## config.mk

```make
export PLATFORM = asap7
export DESIGN_NAME = bus_alu_sequencer
export DESIGN_NICKNAME = d
export VERILOG_FILES = /design/src/rtl/bus_alu_sequencer.sv
export SDC_FILE = /design/constraint.sdc
export NUM_CORES = 2
export LEC_CHECK = 0
export ABC_AREA = 1
export BUFFER_PORTS_ARGS = -buffer_cell BUFx2_ASAP7_75t_R
export CAP_MARGIN = 20
export CELL_PAD_IN_SITES_DETAIL_PLACEMENT = 1
export CELL_PAD_IN_SITES_GLOBAL_PLACEMENT = 1
export CORE_MARGIN = 1
export CORE_UTILIZATION = 30
export CORNER = TC
export CTS_CLUSTER_DIAMETER = 20
export DETAILED_ROUTE_END_ITERATION = 6
export GPL_ROUTABILITY_DRIVEN = 0
export PLACE_DENSITY_LB_ADDON = 0.12
export SYNTH_ARGS = -nofsm -noshare
export SYNTH_HDL_FRONTEND = slang
export SYNTH_SLANG_ARGS = --single-unit
```

## constraint.sdc

```tcl
# times in ps, capacitances in fF
create_clock -name clk -period 860 [get_ports clk]
set_clock_uncertainty 10 [all_clocks]
set_input_delay 43 -clock clk [delete_from_list [all_inputs] [get_ports clk]]
set_output_delay 43 -clock clk [all_outputs]
set_load 1 [all_outputs]
```

## src/rtl/bus_alu_sequencer.sv

```systemverilog
// Single-bus register-transfer datapath that executes Ra <- Rb op Rc over three bus cycles
// (T1: Y <= R[rb], T2: Z <= ALU(Y, R[rc]), T3: R[ra] <= Z) on a start request.
module bus_alu_sequencer #(
  parameter int unsigned WIDTH = 32,
  parameter int unsigned NREGS = 16,
  parameter int unsigned RIDX  = 4
) (
  input  logic             clk,
  input  logic             clr,
  input  logic             start,
  input  logic [3:0]       op,
  input  logic [RIDX-1:0]  ra,
  input  logic [RIDX-1:0]  rb,
  input  logic [RIDX-1:0]  rc,
  input  logic             ld_en,
  input  logic [RIDX-1:0]  ld_idx,
  input  logic [WIDTH-1:0] ld_data,
  input  logic [RIDX-1:0]  rd_idx,
  output logic [WIDTH-1:0] rd_data,
  output logic [WIDTH-1:0] bus_out,
  output logic [WIDTH-1:0] result,
  output logic             busy,
  output logic             done,
  output logic             illegal
);

  localparam int unsigned ShW = $clog2(WIDTH);
  localparam logic [RIDX:0] NRegsL = (RIDX+1)'(NREGS);

  localparam logic [3:0] OpAdd  = 4'd0;
  localparam logic [3:0] OpSub  = 4'd1;
  localparam logic [3:0] OpAnd  = 4'd2;
  localparam logic [3:0] OpOr   = 4'd3;
  localparam logic [3:0] OpShr  = 4'd4;
  localparam logic [3:0] OpShra = 4'd5;
  localparam logic [3:0] OpShl  = 4'd6;
  localparam logic [3:0] OpRor  = 4'd7;
  localparam logic [3:0] OpRol  = 4'd8;
  localparam logic [3:0] OpNeg  = 4'd9;
  localparam logic [3:0] OpNot  = 4'd10;

  typedef enum logic [1:0] {StIdle, StT1, StT2, StT3} state_e;

  state_e           state_q, state_d;
  logic [3:0]       op_q, op_d;
  logic [RIDX-1:0]  ra_q, ra_d, rb_q, rb_d, rc_q, rc_d;
  logic [WIDTH-1:0] y_q, y_d, z_q, z_d;
  logic             done_q, done_d, illegal_q, illegal_d;
  logic [WIDTH-1:0] regs_q [NREGS];
  logic [WIDTH-1:0] regs_d [NREGS];

  logic [WIDTH-1:0]   bus;
  logic [WIDTH-1:0]   alu_res;
  logic [2*WIDTH-1:0] dbl;
  logic [ShW-1:0]     rot_n, rot_n_neg;

  // R0 and indices beyond the register file are neither readable nor writable.
  function automatic logic idx_ok(input logic [RIDX-1:0] idx);
    return ({1'b0, idx} < NRegsL) && (idx != '0);
  endfunction

  function automatic logic [WIDTH-1:0] reg_rd(input logic [RIDX-1:0] idx);
    logic [WIDTH-1:0] v;
    v = '0;
    if (idx_ok(idx)) v = regs_q[idx];
    return v;
  endfunction

  always_comb begin
    bus = '0;
    unique case (state_q)
      StIdle: bus = '0;
      StT1:   bus = reg_rd(rb_q);
      StT2:   bus = reg_rd(rc_q);
      StT3:   bus = z_q;
      default: bus = '0;
    endcase
  end

  // Rotates shift a doubled copy; rotate-left by n equals rotate-right by -n mod WIDTH.
  always_comb begin
    dbl       = {y_q, y_q};
    rot_n     = bus[ShW-1:0];
    rot_n_neg = -rot_n;
    alu_res   = '0;
    unique case (op_q)
      OpAdd:   alu_res = y_q + bus;
      OpSub:   alu_res = y_q - bus;
      OpAnd:   alu_res = y_q & bus;
      OpOr:    alu_res = y_q | bus;
      OpShr:   alu_res = y_q >> bus;
      OpShra:  alu_res = $signed(y_q) >>> bus;
      OpShl:   alu_res = y_q << bus;
      OpRor:   alu_res = WIDTH'(dbl >> rot_n);
      OpRol:   alu_res = WIDTH'(dbl >> rot_n_neg);
      OpNeg:   alu_res = -bus;
      OpNot:   alu_res = ~bus;
      default: alu_res = '0;
    endcase
  end

  always_comb begin
    state_d   = state_q;
    op_d      = op_q;
    ra_d      = ra_q;
    rb_d      = rb_q;
    rc_d      = rc_q;
    y_d       = y_q;
    z_d       = z_q;
    regs_d    = regs_q;
    done_d    = 1'b0;
    illegal_d = 1'b0;
    unique case (state_q)
      StIdle: begin
        if (ld_en && idx_ok(ld_idx)) regs_d[ld_idx] = ld_data;
        if (start) begin
          op_d    = op;
          ra_d    = ra;
          rb_d    = rb;
          rc_d    = rc;
          state_d = StT1;
        end
      end
      StT1: begin
        y_d     = bus;
        state_d = StT2;
      end
      StT2: begin
        z_d     = alu_res;
        state_d = StT3;
      end
      StT3: begin
        if (idx_ok(ra_q)) regs_d[ra_q] = bus;
        done_d    = 1'b1;
        illegal_d = (op_q > OpNot);
        state_d   = StIdle;
      end
      default: state_d = StIdle;
    endcase
  end

  always_ff @(posedge clk) begin
    if (clr) begin
      state_q   <= StIdle;
      op_q      <= '0;
      ra_q      <= '0;
      rb_q      <= '0;
      rc_q      <= '0;
      y_q       <= '0;
      z_q       <= '0;
      done_q    <= 1'b0;
      illegal_q <= 1'b0;
      for (int i = 0; i < int'(NREGS); i++) regs_q[i] <= '0;
    end else begin
      state_q   <= state_d;
      op_q      <= op_d;
      ra_q      <= ra_d;
      rb_q      <= rb_d;
      rc_q      <= rc_d;
      y_q       <= y_d;
      z_q       <= z_d;
      done_q    <= done_d;
      illegal_q <= illegal_d;
      regs_q    <= regs_d;
    end
  end

  assign rd_data = reg_rd(rd_idx);
  assign bus_out = bus;
  assign result  = z_q;
  assign busy    = (state_q != StIdle);
  assign done    = done_q;
  assign illegal = illegal_q;

endmodule
```

==> metrics <==
First-pass DRT Iterations=6; endpoints failing setup=0; Period minus WS final=854.6 ps; routed vias/inst=10.03; Core Footprint=0.003076 mm²; DIE HEIGHT=57.60 µm; Worst Path Buf+Inv=3; CTS sink cnt=564; Top FF cell, synth=DFFHQNx1; Layout Nets=just over 8,000; Ant. Diodes=0; RSZ-0062 raised after global routing=false; total gr overflow=0; Clock transition at path regs=16 ps; startpoint types=flop; initial drt markers=1,956; Critical Path RT=between 900 and 1000 ps; crit-path max cell delay=108 ps; Cells after Synth=around 8,400; largest net degree at the start of global routing=94; Die Span X=57.60 µm; Yosys top cell area share=17.73%; Clock Tree Root=BUFx16f; Starting Density=around 30%; crit-path max FO=29; Slowest-stage cell, CP=DFFHQNx3; Peak Freq=1.170 GHz; endpoint class of the critical path=flop; htree depth=2; Max Slew Vio Count=52; register bit total from synthesis=564; CTS tree=done; Peak VDD IR=2.083 mV; first-pass GRT wire length=62.49 mm; Mean Syn Cell Area=0.1110 µm²; vias post-DR=88,393; Yosys cell types=47; Ys Warns=1; wire per inst=around 5.5 µm; cell area after synthesis=927.6 µm²; I/O pin count=159; CP Data Arrival Time=approximately 930 ps; Detail Placement HPWL=about 32 mm; pre-CTS setup slack=25.48 ps; full die area=0.003318 mm²; Final Hold Fails=0; syn_nets=~8,400; P_leak=913.1 nW; Skew-Pair Late Insertion Delay=106 ps; Multi-input gate area=660.1 µm²; share of cells above drive strength 1=between 20% and 30%; status=finished, violations left; failing checks=max-slew violations; max-cap violations=0; Power, Total=between 2 and 3 mW; worst slew pin tran=about 350 ps; FILL cells=17,815; top cell type by total area after synthesis=DFFHQNx1; sequential-to-total area share from yosys stat=17.73%; Pwr Density=around 3000 mW/mm²; final worst slack=5.364 ps; Post-DRT Antenna Nets=0; storage element area=164.7 µm²; drt drc=0; Max clock buf depth=3; Core Util, Final=a little under a third; synth top area cells=DFFHQNx1 (18%), OAI21x1 (11%), AOI21x1 (11%); crit-path cells=BUFx6f > BUFx10 > OR3x1 > AOI21x1 > OAI21x1 > AOI21x1 > NOR2x1 > INVx3 > NAND2x2 > NAND2x1 > NAND2x1 > AO21x1 > AO21x1 > AOI21x1 > OAI21x1 > NAND2x1 > NOR2x1 > NAND2x1 > NOR2x1 > AOI21x1; critical path class=flop to flop; total global-route track usage=16.72%; vias in the first global route=73,401; setup TNS=0 ps; area added between synthesis and finish=3.117%; cts bufs inserted=between 40 and 50; asr flop ratio synth=0%; Worst slew margin=-8.323%; IO Port Bufs=158; hold crit path type=primary input to flop; delay-heaviest family, CP=simple AND/OR/NAND/NOR gates; num rows=205; Tcrit/Tclk final=99.38%; Total Wirelength=48.44 mm
path summary, 6_finish.rpt:
path	startpoint	endpoint	slack (ps)	cells after the start
worst max register to register	rb_q[0]$_SDFFE_PP0P_	result[19]$_SDFFE_PP0P_	5	20
worst min-delay path	rc[3]	rc_q[3]$_SDFFE_PP0P_	21	6
worst max-delay path	rb_q[0]$_SDFFE_PP0P_	result[19]$_SDFFE_PP0P_	5	20
worst min register to register	result[30]$_SDFFE_PP0P_	result[30]$_SDFFE_PP0P_	57	2
cell usage in the layout (no fill, tap or decap), drive strengths merged:
cell,synthesis,layout
NOR3,50,50
OR3,61,61
AND4,12,12
OAI22,35,35
AOI21,835,835
DFFHQN,564,564
OA21,407,407
OR4,3,3
XNOR2,7,7
AOI221,163,163
INV,872,877
NAND3,99,99
FA,3,3
AOI211,44,44
CKINVDC,0,5
AND3,80,80
BUF,774,599
OA211,375,375
AND5,2,2
AO22,10,10
AOI22,15,15
XOR2,37,37
OAI21,847,847
AND2,209,209
OR2,12,12
MAJ,3,3
NAND2,849,850
AO32,15,15
AO21,830,830
AO221,218,218
OA22,3,3
NOR2,924,924
power by group:
| group | switching [mW] | internal [mW] |
|---|---|---|
| combinational | 0.754 | 0.332 |
| clock | 0.380 | 0.586 |
| sequential | 0.0293 | 0.812 |
| total | 1.16 | 1.73 |
repair_timing:
item                       CTS  global route
hold endpoints to repair   193             0
gates resized for setup      0             2
setup endpoints to repair    0            27
setup buffers                0             0
hold buffers                79             0
registers in the layout (all words and copies together) (netlist names):
name     cells
done         1
illegal      1
op_q         4
ra_q         4
rb_q         4
rc_q         4
regs_q     480
result      32
state_q      2
y_q         32
area by class of cell:
cell class	instances	area share (%)
Multi-Input combinational cell	6149	69.02
Sequential cell	564	17.22
Timing Repair Buffer	530	5.204
Inverter	872	4.087
Clock buffer	69	2.351
Tap cell	617	1.881
Clock inverter	10	0.2454
through the flow:
| step | instances | hold WS (ps) | cell area, µm² |
|---|---|---|---|
| after floorplan | 8358 | 52.14 | 927.6 |
| after global placement | 8650 | 56.31 | 924.6 |
| after detailed placement | 8650 | 56.22 | 924.6 |
| after CTS | 8808 | 0.5318 | 955.2 |
| after global routing | 8811 | 10.30 | 956.5 |
| final | 8811 | 20.52 | 956.5 |
metal layers:
layer | vias to the layer above | GRT usage [%] | wire, µm
M7 | - | 0 | 8
M6 | 4 | 0 | 2
M5 | 8 | 3.690 | 1691
M4 | 774 | 6.440 | 5697
M3 | 6836 | 34.57 | 23420
M2 | 52315 | 36.44 | 17620
M1 | 28456 | - | -
tightest hold or removal path, cell delays in order:
cell     delay [ps]
BUFx2            15
BUFx2            17
BUFx2            17
INVx1             8
NAND2x1           8
OA211x2          32
cell families after synthesis:
| group | synth area share [%] |
|---|---|
| buffers and inverters | 11.12 |
| adders and majority gates | 0.1085 |
| DFF | 17.73 |
| xor gates and xnor gates | 0.7608 |
| AOI/OAI and AO/OA | 47.18 |
| and+or+nand+nor | 23.10 |
cell usage after synthesis, types with 44 or more instances:
cell      number
NAND3x1       97
BUFx2        531
AND3x1        80
AND2x2       208
BUFx3        142
AO221x1      218
NOR2x1       914
NOR3x1        49
AOI211x1      44
OA21x2       407
DFFHQNx1     564
AOI221x1     163
OAI21x1      847
AOI21x1      835
NAND2x1      835
AO21x1       829
OA211x2      375
INVx1        857
OR3x1         61
Note: power is estimated with default switching activity, not from simulation.
